===== src/rtl/ram_writer_if.sv =====
// BRAM port bundle between the write-verify controller and a single-port block RAM.
// The master drives address, write enable and write data; the RAM returns read data.
interface ram_writer_if;
   logic [9:0]  addr;
   logic        wea;
   logic [31:0] out_data;
   logic [31:0] in_data;

   modport master (output addr, output wea, output out_data, input in_data);
   modport slave  (input addr, input wea, input out_data, output in_data);
endinterface


===== src/rtl/ram_writer.sv =====
// Button-triggered BRAM write-then-verify controller.
// Each press writes one replicated byte, reads it back after READ_LAT cycles and reports the result.
module ram_writer #(
   parameter int unsigned READ_LAT  = 4,
   parameter logic [9:0]  BASE_ADDR = 10'd0
) (
   input  logic             clk,
   input  logic             rst,
   input  logic             sw_n,
   input  logic             sw_e,
   input  logic             sw_s,
   input  logic             sw_w,
   input  logic [7:0]       sw_data,
   ram_writer_if.master     bram,
   output logic [7:0]       led,
   output logic             err,
   output logic             done,
   output logic             busy
);

   typedef enum logic [1:0] {IDLE, WRITE, WAIT_RD, HOLD} state_e;

   localparam logic [2:0] LAST_CNT = 3'(READ_LAT - 1);

   state_e      state_q, state_d;
   logic [9:0]  addr_q, addr_d;
   logic        wea_q, wea_d;
   logic [31:0] out_data_q, out_data_d;
   logic [7:0]  led_q, led_d;
   logic        err_q, err_d;
   logic        done_q, done_d;
   logic [2:0]  cnt_q, cnt_d;

   logic        any_btn;
   logic [1:0]  btn_idx;

   assign any_btn = sw_n | sw_e | sw_s | sw_w;

   always_comb begin
      if (sw_n)      btn_idx = 2'd0;
      else if (sw_e) btn_idx = 2'd1;
      else if (sw_s) btn_idx = 2'd2;
      else           btn_idx = 2'd3;
   end

   always_comb begin
      // NOTE: every next-state signal starts from a hold/default value so no path leaves it unassigned (no latches).
      state_d    = state_q;
      addr_d     = addr_q;
      wea_d      = wea_q;
      out_data_d = out_data_q;
      led_d      = led_q;
      err_d      = err_q;
      done_d     = 1'b0;
      cnt_d      = cnt_q;

      case (state_q)
         IDLE: begin
            if (any_btn) begin
               addr_d     = BASE_ADDR + {8'd0, btn_idx};
               out_data_d = {4{sw_data}};
               wea_d      = 1'b1;
               state_d    = WRITE;
            end
         end
         WRITE: begin
            wea_d   = 1'b0;
            cnt_d   = 3'd0;
            state_d = WAIT_RD;
         end
         WAIT_RD: begin
            if (cnt_q == LAST_CNT) begin
               led_d   = bram.in_data[7:0];
               err_d   = (bram.in_data != out_data_q);
               done_d  = 1'b1;
               state_d = HOLD;
            end else begin
               cnt_d = cnt_q + 3'd1;
            end
         end
         HOLD: begin
            // Waiting for full release is what makes a held button produce a single write.
            if (!any_btn) state_d = IDLE;
         end
         default: state_d = IDLE;
      endcase
   end

   always_ff @(posedge clk) begin
      // NOTE: registered state uses non-blocking assignments so every flop samples pre-edge values.
      if (rst) begin
         state_q    <= IDLE;
         addr_q     <= 10'd0;
         wea_q      <= 1'b0;
         out_data_q <= 32'd0;
         led_q      <= 8'd0;
         err_q      <= 1'b0;
         done_q     <= 1'b0;
         cnt_q      <= 3'd0;
      end else begin
         state_q    <= state_d;
         addr_q     <= addr_d;
         wea_q      <= wea_d;
         out_data_q <= out_data_d;
         led_q      <= led_d;
         err_q      <= err_d;
         done_q     <= done_d;
         cnt_q      <= cnt_d;
      end
   end

   assign bram.addr     = addr_q;
   assign bram.wea      = wea_q;
   assign bram.out_data = out_data_q;
   assign led           = led_q;
   assign err           = err_q;
   assign done          = done_q;
   assign busy          = (state_q != IDLE);

endmodule


===== src/flat_wrapper.sv =====
// flat-port wrapper written by rule: the top's interface ports become plain ports
module ram_writer_flat 
#(
   parameter int unsigned READ_LAT  = 4,
   parameter logic [9:0]  BASE_ADDR = 10'd0
)
  (clk, rst, sw_n, sw_e, sw_s, sw_w, sw_data, led, err, done, busy, bram_addr, bram_wea, bram_out_data, bram_in_data);
  ram_writer_if bram_i ();
  input  logic clk;
  input  logic rst;
  input  logic sw_n;
  input  logic sw_e;
  input  logic sw_s;
  input  logic sw_w;
  input  logic [7:0] sw_data;
  output logic [7:0] led;
  output logic err;
  output logic done;
  output logic busy;
  output wire logic [$bits(bram_i.addr)-1:0] bram_addr;
  output wire logic [$bits(bram_i.wea)-1:0] bram_wea;
  output wire logic [$bits(bram_i.out_data)-1:0] bram_out_data;
  input wire logic [$bits(bram_i.in_data)-1:0] bram_in_data;
  assign bram_addr = bram_i.addr;
  assign bram_wea = bram_i.wea;
  assign bram_out_data = bram_i.out_data;
  assign bram_i.in_data = bram_in_data;
  ram_writer #(.READ_LAT(READ_LAT), .BASE_ADDR(BASE_ADDR)) u_core (.clk(clk), .rst(rst), .sw_n(sw_n), .sw_e(sw_e), .sw_s(sw_s), .sw_w(sw_w), .sw_data(sw_data), .bram(bram_i), .led(led), .err(err), .done(done), .busy(busy));
endmodule

===== config.mk =====
export PLATFORM = asap7
export DESIGN_NAME = ram_writer_flat
export DESIGN_NICKNAME = d
export VERILOG_FILES = /design/src/rtl/ram_writer_if.sv /design/src/rtl/ram_writer.sv /design/src/flat_wrapper.sv
export SDC_FILE = /design/constraint.sdc
export NUM_CORES = 1
export LEC_CHECK = 0
export ABC_AREA = 0
export BUFFER_PORTS_ARGS = -buffer_cell BUFx2_ASAP7_75t_R
export CORE_ASPECT_RATIO = 0.9
export CORE_UTILIZATION = 40
export CORNER = BC
export DETAILED_ROUTE_END_ITERATION = 10
export PLACE_DENSITY = 0.72
export SLEW_MARGIN = 15
export SYNTH_ARGS = -nofsm -noshare
export SYNTH_HDL_FRONTEND = slang
export SYNTH_SLANG_ARGS = --single-unit

===== constraint.sdc =====
# times in ps, capacitances in fF
create_clock -name clk -period 330 [get_ports clk]
set_input_delay 66 -clock clk [delete_from_list [all_inputs] [get_ports clk]]
set_output_delay 66 -clock clk [all_outputs]
set_load 0.5 [all_outputs]

== Yosys cells after proc, flatten, opt, wreduce, memory -nomap -nowiden ==
Index checks and enable logic that the tools add are counted.
Word-level totals
  bits in registers: 50
  input bits: 46
  logic and storage cells: 44
Operators by class
  $add $sub $neg: 1
  equal/unequal tests: 9
  mux-type cells: 12
  bitwise operators: 4
  reductions and logical operators: 10
Operator list (count)
  $ne A32 B32 Y1: 1
  $mux W2: 5
  $pmux W2 S4: 1
  $reduce_and A2 Y1: 4
  $pmux W3 S2: 1
  $reduce_bool A2 Y1: 3
  $eq A2 B2 Y1 const B: 2
  $ne A2 B1 Y1 const B: 2
  $ne A2 B2 Y1 const B: 2
  $add A3 B1 Y3 const B: 1
  $eq A3 B2 Y1 const B: 1
  $mux W1: 3
  $mux W3: 1
  $or A1 B1 Y1: 3
  $reduce_and A3 Y1: 1
  $eq A2 B1 Y1 const B: 1
  $logic_not A2 Y1: 1
  $pmux W1 S2: 1
  $reduce_or A2 Y1: 1
  $not A1 Y1: 1

== Depth between registers and ports, before layout ==
Gate-level depths: netlist (run 1).
  depth after elaboration: 5
  mapped depth: 6
  gate-level depth less buffers: 5

== Least setup slack after synthesis (run 1) ==
Ideal clock, no wire load.
  path kind: input to register
  from: input port sw_w
  to: register u_core.out_data_q[26], in the netlist u_core.bram.out_data[26]
  setup time: 10.1 ps
  arrival: 165.9 ps
  data required time: 319.9 ps
  path slack: 154.0 ps
  cell stages on the path: 4
  buffers on the path: 1
  cells stage by stage: OR4x1 -> BUFx2 -> AO21x1 -> OA211x2
Between the ends
  cells in the longest elaborated chain, start to end: 2
RTL lines
  from (decl): line flat_wrapper.sv:14  | input logic sw_w;
  $or A1 B1 Y1: line ram_writer.sv:37  | assign any_btn = sw_n | sw_e | sw_s | sw_w;
  $reduce_and A2 Y1 (no line)
  to (signal assigned): line ram_writer.sv:104  | out_data_q <= out_data_d;
  to (decl): line ram_writer.sv:28  | logic [31:0] out_data_q, out_data_d;
Every way passes these cells.
A chain may end at the register's enable or synchronous reset.

== Worst setup path in the final report (run 1) ==
  from: register u_core.state_q[1]
  to: output port busy
Between the ends
  cells in the longest elaborated chain, start to end: 1
RTL lines
  from (decl): line ram_writer.sv:25  | state_e state_q, state_d;
  from (signal assigned): line ram_writer.sv:101  | state_q <= state_d;
  $reduce_bool A2 Y1: line ram_writer.sv:118  | assign busy = (state_q != IDLE);
  to (decl): line flat_wrapper.sv:19  | output logic busy;
Every way passes these cells.

==> results of run 1 <==
-- power groups by stage --
stage	Combinational [W]	Sequential (W)	Clock (W)
CTS	0.000109	0.000140	0.0000559
global placement	0.000108	0.000145	0
finish	0.000108	0.000140	0.0000549
detailed placement	0.000109	0.000145	0
global route	0.000114	0.000141	0.0000590
floorplan	0.0000839	0.000142	0
-- cell type report --
cell class                 instances  area share (%)
clock buffer                       4            1.15
inverter                          29            4.40
timing repair buffer              91            22.7
tap                               52            5.19
sequential                        26            26.0
multi-input combinational        101            39.4
tie                                8            1.20
-- placed cells by master (no fill, tap or decap), types with 3 or more instances in the layout --
master and instances:
DFFHQNx1 26, AO21x1 13, OA21x2 3, AOI21x1 3, OR4x1 3, OR3x1 6
OA211x2 20, BUFx2 94, TIELOx1 8, AND5x1 3, NOR3x1 3, NAND2x1 4
INVx1 28, OR2x2 9, XOR2x2 8, NAND3x1 6, AND3x1 4, NOR2x1 5
AOI22x1 3
-- state kept, by name, summed over array words and instances (netlist names) --
register              count
u_core.led                8
u_core.cnt_q              3
u_core.bram.out_data      8
u_core.bram.wea           1
u_core.err                1
u_core.state_q            2
u_core.bram.addr          2
u_core.done               1
-- cell families after synthesis --
group	count (synthesis)	share of synthesized area (%)
AO/OA/AOI/OAI	46	22.1
flip-flops	26	32.4
other	1	0.187
AND/OR/NAND/NOR	46	20.8
XOR/XNOR	9	6.17
buffers and inverters	68	18.3
-- worst paths after layout --
path | start | endpoint | slack [ps] | cells past startpoint
max | u_core.state_q[1]$_SDFFE_PP0P_ | busy | 118 | 2
min | rst | u_core.state_q[0]$_SDFFE_PP0P_ | 41 | 2
max reg2reg | u_core.state_q[1]$_SDFFE_PP0P_ | u_core.err$_SDFFE_PP0P_ | 124 | 4
min reg2reg | u_core.bram.addr[1]$_SDFFE_PP0P_ | u_core.bram.addr[1]$_SDFFE_PP0P_ | 42 | 1
-- metal layers --
| layer | track usage [%] | wire (um) | part of all wire, % | up-vias |
|---|---|---|---|---|
| M1 | - | - | - | 752 |
| M2 | 13.0 | 171 | 34 | 880 |
| M3 | 11.4 | 202 | 40 | 134 |
| M4 | 4.16 | 72 | 14 | 60 |
| M5 | 4.72 | 61 | 12 | 0 |
| M6 | 0 | 0 | 0 | 0 |
| M7 | 0 | 0 | 0 | - |
-- worst max-delay path, cell delays in order (launching register included) --
cell      delay [ps]
DFFHQNx1          66
NAND2x1           25
BUFx2             18
-- stage by stage --
| stage | utilization (%) | cell area, um^2 | hold WS (ps) | total power (W) |
|---|---|---|---|---|
| finish | 52.0 | 29.2 | 41.1 | 0.000303 |
| global route | 52.0 | 29.2 | 41.3 | 0.000314 |
| CTS | 52.0 | 29.2 | 41.0 | 0.000305 |
| detailed placement | 51.4 | 28.9 | 40.3 | 0.000253 |
| global placement | 51.4 | 28.9 | 40.7 | 0.000253 |
| floorplan | - | 23.7 | 39.0 | 0.000226 |
-- synthesized netlist by cell type --
library cell and number:
BUFx2 36, INVx1 28, DFFHQNx1 26, OA211x2 20
AO21x1 13, OR2x2 9, XOR2x2 8, NAND3x1 6
OR3x1 6, NOR2x1 5, AND3x1 4, NAND2x1 4
AND5x1 3, AOI21x1 3, AOI22x1 3, NOR3x1 3
OA21x2 3, OR4x1 3, AND4x1 2, BUFx6f 2
AO221x1 1, AOI211x1 1, BUFx3 1, INVx2 1
OA222x2 1, OAI21x1 1, OR5x1 1, TIELOx1 1
XNOR2x2 1
==> results.cfg, run 1 <==
[sta]
fmax_ghz = 4.71
maxSlewViolCount = 0
setup_violations = 0
tns_ps = 0
hold_viol = 0
skew_ps = 3.11
max_slew_margin_pct = 75.8
tightest_slew_ps = 77.5
fin_crit_sh_pct = 64.4
period_minus_slack_ps = 212
timing.final.ws_setup_ps = 118
rsz0062_at_grt = no

[job]
max_cap_violations = 0

[logic_synthesis]
synth_seq_cells = 26
syn_area_um2 = 23.4
syn_inst = 196
synth_area_leaders = DFFHQNx1, BUFx2, OA211x2, XOR2x2, INVx1
ys_seq_area_share_pct = 32.4
syn_area_per_cell_um2 = 0.119
yosysWarningCount = 1
synth_cell_types = 29
netlist.area_leader.share_pct = 32.4
synth_top_area_cell = DFFHQNx1

[routing]
drc = 0
drtAntennaViolNets = 0
via_count = 1826
dr.pass1.iters = 3
vias_per_cell = 5.87
wl_um = 507
wl_per_cell_um = 1.63
drt-initial-drc-count = 34

[die]
die_area_um2 = 93.1
num_io_pins = 100
start_util_pct = 41.7
num_rows = 26
die_h_um = 9.26
core_um2 = 56.1
die_w_um = 10.1

[placement]
gp_congestion = 0.515
place_inst = 307
place_ws_ps = 111
dp_hpwl_um = 434
numPortBuffers = 91

[pwr]
power_frac_clock_pct = 18.1
vdd_drop_max_mv = 3.07
power_density_mw_per_mm2 = 10400
sw_frac_of_total_pct = 29.7
combPwrFrac_pct = 35.6
p_seq_share_pct = 46.3
p_leak_nw = 17.3
p_int_w = 0.000213
switching_power_w = 0.0000899

[clock_network]
clkTransAtPathRegs_ps = 31
cts_tree = built
numClockSinks = 26
root_buffer = BUFx2
clk_latency_ps = 37
clock_path_buffers = 2
htree_num_levels = 1
cts_buffers = 3
postCtsSetupRepairBufs = 0
cts_hold_buf = 0
cts_resized = 0

[setup_path]
crit_path_max_fanout = 10
cp.required_ps = 264
cp-end-kind = primary output
path_class = reg2out
crit_arrival_ps = 146
cp-start-kind = flop

[final_layout]
drive_above_1_share_pct = 53.3
layout.cells.non_filler = 311
register_area_um2 = 7.58
nNetsFinal = 306
multi_input_area_um2 = 11.5
insertedDiodeCount = 0
fill_cells = 342
syn2layout_area_growth_pct = 24.7

[hold_path]
hp-class = in2reg

[global_routing]
grt_pass1_wl_um = 795
track_usage_pct = 6.70
grt-ovfl-total = 0
grt_max_degree = 21
grt_pass1_vias = 1765

[outcome]
outcome = finished clean
Note: power is estimated with default switching activity, not from simulation.
==> run 2: changes to the inputs <==
--- a/config.mk
+++ b/config.mk
@@ -5,13 +5,13 @@
 export SDC_FILE = /design/constraint.sdc
 export NUM_CORES = 1
 export LEC_CHECK = 0
-export ABC_AREA = 0
+export ABC_AREA = 1
 export BUFFER_PORTS_ARGS = -buffer_cell BUFx2_ASAP7_75t_R
 export CORE_ASPECT_RATIO = 0.9
 export CORE_UTILIZATION = 40
 export CORNER = BC
 export DETAILED_ROUTE_END_ITERATION = 10
-export PLACE_DENSITY = 0.72
+export PLACE_DENSITY = 0.71
 export SLEW_MARGIN = 15
 export SYNTH_ARGS = -nofsm -noshare
 export SYNTH_HDL_FRONTEND = slang
==> constraint.sdc (replaced) <==
# times in ps, capacitances in fF
create_clock -name clk -period 220 [get_ports clk]
set_input_delay 44 -clock clk [delete_from_list [all_inputs] [get_ports clk]]
set_output_delay 44 -clock clk [all_outputs]
set_load 0.5 [all_outputs]
==> run 2 against run 1 <==
Against the previous run: worst hold slack got worse by 23 ps; non-clock buffer count increased by 1; final area up 8.8%; clock skew is 0.26 ps higher; core utilization is essentially flat; clock power grew 52%; area after synthesis up 9.2%; synthesized cell count rose by 13%; critical path type unchanged; largest power group is now combinational logic; highest routed layer unchanged.
==> results.cfg, run 2 <==
[outcome]
outcome = finished clean

[sta]
tns_ps = 0
fmax_ghz = 5.53
tightest_slew_ps = 49.7
fin_crit_sh_pct = 82.1
period_minus_slack_ps = 181
setup_violations = 0
skew_ps = 3.37
rsz0062_at_grt = no
max_slew_margin_pct = 84.5
maxSlewViolCount = 0
timing.final.ws_setup_ps = 39.3
hold_viol = 0

[clock_network]
numClockSinks = 26
postCtsSetupRepairBufs = 0
clk_latency_ps = 38
htree_num_levels = 1
clock_path_buffers = 2
root_buffer = BUFx2
cts_resized = 0
clkTransAtPathRegs_ps = 32
cts_hold_buf = 0
cts_buffers = 3
cts_tree = built

[routing]
wl_per_cell_um = 1.55
drtAntennaViolNets = 0
vias_per_cell = 5.60
drt-initial-drc-count = 46
drc = 0
dr.pass1.iters = 2
wl_um = 530
via_count = 1916

[die]
die_area_um2 = 99.9
num_rows = 27
die_w_um = 10.4
start_util_pct = 41.9
num_io_pins = 100
die_h_um = 9.58
core_um2 = 61.0

[final_layout]
multi_input_area_um2 = 13.4
insertedDiodeCount = 0
final_cell_mix = BUFx2, OA21x2, INVx1
register_area_um2 = 7.58
layout.cells.non_filler = 342
drive_above_1_share_pct = 55.9
fill_cells = 372
nNetsFinal = 335
mostFrequentLayoutCell = BUFx2
syn2layout_area_growth_pct = 24.4

[logic_synthesis]
ys_async_sr_fraction_pct = 0
synth_most_common_cell = OA21x2
yosysWarningCount = 1
synth_top_area_cell = DFFHQNx1
synth_area_leaders = DFFHQNx1, OA21x2, BUFx2, XOR2x2, NAND2x1
synth_flop_cell = DFFHQNx1
syn_inst = 221
synth_seq_cells = 26
ys_seq_area_share_pct = 29.7
syn_area_per_cell_um2 = 0.116
synth_cell_types = 26
syn_area_um2 = 25.5
netlist.area_leader.share_pct = 29.7
synth.top_cells.by_count = OA21x2, BUFx2, INVx1

[global_routing]
grt-ovfl-total = 0
grt_pass1_wl_um = 833
grt_max_degree = 15
grt_pass1_vias = 1903
track_usage_pct = 6.60

[placement]
gp_congestion = 0.522
place_ws_ps = 48.3
numPortBuffers = 91
dp_hpwl_um = 458
place_inst = 338

[pwr]
vdd_drop_max_mv = 4.73
power_density_mw_per_mm2 = 21000
p_seq_share_pct = 38.5
p_leak_nw = 19.1
sw_frac_of_total_pct = 34.9
switching_power_w = 0.000233
p_total_w = 0.000666
p_int_w = 0.000434
combPwrFrac_pct = 49.0
power_frac_clock_pct = 12.5

[setup_path]
crit_arrival_ps = 137
cp.required_ps = 176
crit_path_max_fanout = 5
path_class = reg2out
cp-start-kind = flop
cp-end-kind = primary output

[hold_path]
hp-class = in2reg

[job]
max_cap_violations = 0
[run 2: changes by cell type after synthesis, moves of 6 or more]
cell     before  now
NOR2x1        5   13
OA21x2        3   35
OR3x1         6    0
AO21x1       13    6
INVx2         1    7
OA211x2      20    1
OAI21x1       1    7
OR2x2         9    1
NAND2x1       4   18
[run 2: stage by stage]
step	hold WS, ps	utilization [%]	cell area, um^2
2_1_floorplan	41.9	-	25.9
3_3_place_gp	44.8	51.5	31.4
3_5_place_dp	44.6	51.5	31.4
4_1_cts	17.5	52.1	31.8
5_1_grt	16.4	52.1	31.8
6_report	18.3	52.1	31.8
[run 2: area by class of cell]
class	instances	area share [%]
multi-input cells	120	42.1
flip-flops and latches	26	23.9
repair buffers	92	21.3
inverters	38	5.55
well taps	54	4.96
tie cells	8	1.10
clock buffers	4	1.06
[run 2: cell families (layout without fill, tap and decap cells)]
family	count (synthesis)	after routing	share of synthesized area, %
AOI/OAI and AO/OA	57	57	23.5
xor gates and xnor gates	14	14	8.79
DFF	26	26	29.7
buffers and inverters	74	134	17.8
and+or+nand+nor	49	49	20.1
other	1	8	0.171
[run 2: final timing paths]
path | startpoint | to | slack [ps] | depth (start not counted)
worst max register to register | u_core.state_q[1]$_SDFFE_PP0P_ | u_core.err$_SDFFE_PP0P_ | 57 | 6
worst max-delay path | u_core.bram.out_data[27]$_SDFFE_PP0P_ | bram_out_data[11] | 39 | 2
worst min register to register | u_core.bram.wea$_SDFFE_PP0P_ | u_core.bram.wea$_SDFFE_PP0P_ | 46 | 2
worst min-delay path | sw_data[1] | u_core.bram.out_data[25]$_SDFFE_PP0P_ | 18 | 2
[run 2: worst max-delay path, stage by stage (launching register included)]
cell      delay (ps)
DFFHQNx1          57
INVx1             23
BUFx2             18
[run 2: per-layer routing]
| layer | routed length [um] | GRT usage (%) | part of all wire (%) | vias to the layer above |
|---|---|---|---|---|
| M1 | - | - | - | 786 |
| M2 | 211 | 14.2 | 40 | 952 |
| M3 | 199 | 10.9 | 38 | 127 |
| M4 | 66 | 3.82 | 12 | 51 |
| M5 | 53 | 3.84 | 10 | 0 |
| M6 | 0 | 0 | 0 | 0 |
| M7 | 0 | 0 | 0 | - |
[run 2: power by group through the flow]
stage	Combinational, W	Sequential [W]	Clock [W]
after global routing	0.000343	0.000259	0.0000895
final	0.000326	0.000256	0.0000836
after CTS	0.000330	0.000256	0.0000851
after global placement	0.000327	0.000264	0
after floorplan	0.000270	0.000260	0
after detailed placement	0.000329	0.000264	0
==> run 3: changes to the inputs <==
--- a/config.mk
+++ b/config.mk
@@ -11,7 +11,7 @@
 export CORE_UTILIZATION = 40
 export CORNER = BC
 export DETAILED_ROUTE_END_ITERATION = 10
-export PLACE_DENSITY = 0.71
+export PLACE_DENSITY = 0.74
 export SLEW_MARGIN = 15
 export SYNTH_ARGS = -nofsm -noshare
 export SYNTH_HDL_FRONTEND = slang
==> constraint.sdc (replaced) <==
# times in ps, capacitances in fF
create_clock -name clk -period 145 [get_ports clk]
set_input_delay 29 -clock clk [delete_from_list [all_inputs] [get_ports clk]]
set_output_delay 29 -clock clk [all_outputs]
set_load 0.5 [all_outputs]
==> run 3 against run 2 <==
Against the previous run: the run now ends with setup timing unresolved; clock power grew 42%; register-to-register slack lost 65 ps; combinational power grew 150%; core utilization grew 9.0 points; worst hold slack lost 18 ps; largest cell class unchanged; highest routed layer unchanged.
==> results.cfg, run 3 (synthesized netlist as in run 2, its figures left out) <==
[clock_network]
clkTransAtPathRegs_ps = 35
clock_path_buffers = 2
root_buffer = BUFx2
cts_hold_buf = 0
cts_tree = built
htree_num_levels = 1
clk_latency_ps = 39
numClockSinks = 26
cts_buffers = 3

[die]
num_io_pins = 100
die_w_um = 10.4
num_rows = 27
die_h_um = 9.58
start_util_pct = 41.9
core_um2 = 61.0
die_area_um2 = 99.9

[final_layout]
insertedDiodeCount = 0
mostFrequentLayoutCell = BUFx2
fill_cells = 325
drive_above_1_share_pct = 64.2
nNetsFinal = 374
final_util_pct = 61.1
syn2layout_area_growth_pct = 45.9
final_cell_mix = BUFx2, BUFx3, OA21x2

[setup_path]
cp.required_ps = 116
crit_top_cell = BUFx3
cp-start-kind = flop
r2r_cells = 7
path_class = reg2out
crit_buf_inv = 3
crit_path_max_fanout = 2
slowest_stage = DFFHQNx1
cp_slowest_stage_delay_ps = 46
cp-end-kind = primary output
cp_top_family = flip-flops
crit_arrival_ps = 135
cp_cell_sequence = BUFx3, NAND2x2, BUFx3, BUFx3
worstSetupPathDepth = 4

[routing]
via_count = 2092
drtAntennaViolNets = 0
wl_um = 604
wl_per_cell_um = 1.59
vias_per_cell = 5.49
drc = 0
dr.pass1.iters = 2
drt-initial-drc-count = 20

[sta]
rsz0062_at_grt = yes
period_minus_slack_ps = 164
fin_crit_sh_pct = 113
setup_violations = 42
tns_ps = -231
hold_viol = 0
maxSlewViolCount = 0
tightest_slew_ps = 35.2
skew_ps = 5.50
fmax_ghz = 6.10
timing.final.ws_setup_ps = -19.0
max_slew_margin_pct = 89.0

[placement]
numPortBuffers = 91
dp_hpwl_um = 483
gp_congestion = 0.509

[pwr]
p_seq_share_pct = 28.8
vdd_drop_max_mv = 9.19
power_density_mw_per_mm2 = 34800
combPwrFrac_pct = 62.0
p_leak_nw = 25.6
p_int_w = 0.000871
sw_frac_of_total_pct = 32.8
switching_power_w = 0.000424
power_frac_clock_pct = 9.2

[global_routing]
grt_pass1_vias = 2111
track_usage_pct = 7.60
grt_pass1_wl_um = 959
grt_max_degree = 15
grt-ovfl-total = 0

[job]
max_cap_violations = 0

[hold_path]
hold_depth = 2
hp-class = in2reg

[outcome]
violations = setup timing
outcome = finished, violations left
run 3: cell types whose count changed in the layout (fill, tap and decap cells not counted), moves of 4 or more:
cell / before / now
BUFx2: 94 / 70
BUFx3: 0 / 40
BUFx6f: 1 / 25
INVx1: 31 / 27
NAND2x1: 18 / 14
NAND2x2: 0 / 4
run 3: cell type report:
| cell class | count | area [um^2] | share of cell area, % |
|---|---|---|---|
| Tap cell | 54 | 1.57 | 4.22 |
| Timing Repair Buffer | 131 | 12.0 | 32.1 |
| Inverter | 38 | 1.88 | 5.04 |
| Multi-Input combinational cell | 120 | 13.6 | 36.5 |
| Sequential cell | 26 | 7.61 | 20.4 |
| Tie cell | 8 | 0.350 | 0.939 |
| Clock buffer | 4 | 0.292 | 0.782 |
run 3: final timing paths:
| kind | start | to | slack (ps) |
|---|---|---|---|
| max | u_core.state_q[0]$_SDFFE_PP0P_ | busy | -19 |
| min | sw_data[1] | u_core.bram.out_data[25]$_SDFFE_PP0P_ | 0.8 |
| max reg2reg | u_core.bram.out_data[25]$_SDFFE_PP0P_ | u_core.err$_SDFFE_PP0P_ | -9 |
| min reg2reg | u_core.bram.wea$_SDFFE_PP0P_ | u_core.bram.wea$_SDFFE_PP0P_ | 46 |
run 3: through the flow:
stage	area (um^2)	power, W	std cells	setup slack (ps)	hold slack, ps
4_1_cts	36.4	0.00124	376	-25.7	1.68
3_5_place_dp	33.6	0.000987	359	-1.59	44.1
2_1_floorplan	25.9	0.000808	228	-4.28	26.9
5_1_grt	37.3	0.00134	381	-24.5	0.323
6_report	37.3	0.00130	381	-19.0	0.760
3_3_place_gp	33.6	0.000982	359	-0.817	44.1
run 3: timing repair:
item                       4_1_cts  5_1_grt
hold endpoints to repair         0        0
setup buffers                   14        5
cloned                           0        1
setup endpoints to repair       43       51
resized for setup               40       19
pin swaps                       20        6
run 3: metal layers:
metal / global-route usage, % / routed length (um) / part of all wire, %
M7: 0 / 0 / 0
M6: 0 / 0 / 0
M5: 3.36 / 42 / 7.0
M4: 4.10 / 69 / 11
M3: 15.0 / 275 / 46
M2: 14.8 / 216 / 36
run 3: power by group through the flow:
stage / clock network, W / logic [W] / registers (W)
final: 0.000119 / 0.000804 / 0.000373
after global routing: 0.000126 / 0.000837 / 0.000375
after CTS: 0.000120 / 0.000748 / 0.000372
after detailed placement: 0 / 0.000593 / 0.000394
after global placement: 0 / 0.000588 / 0.000393
after floorplan: 0 / 0.000413 / 0.000395
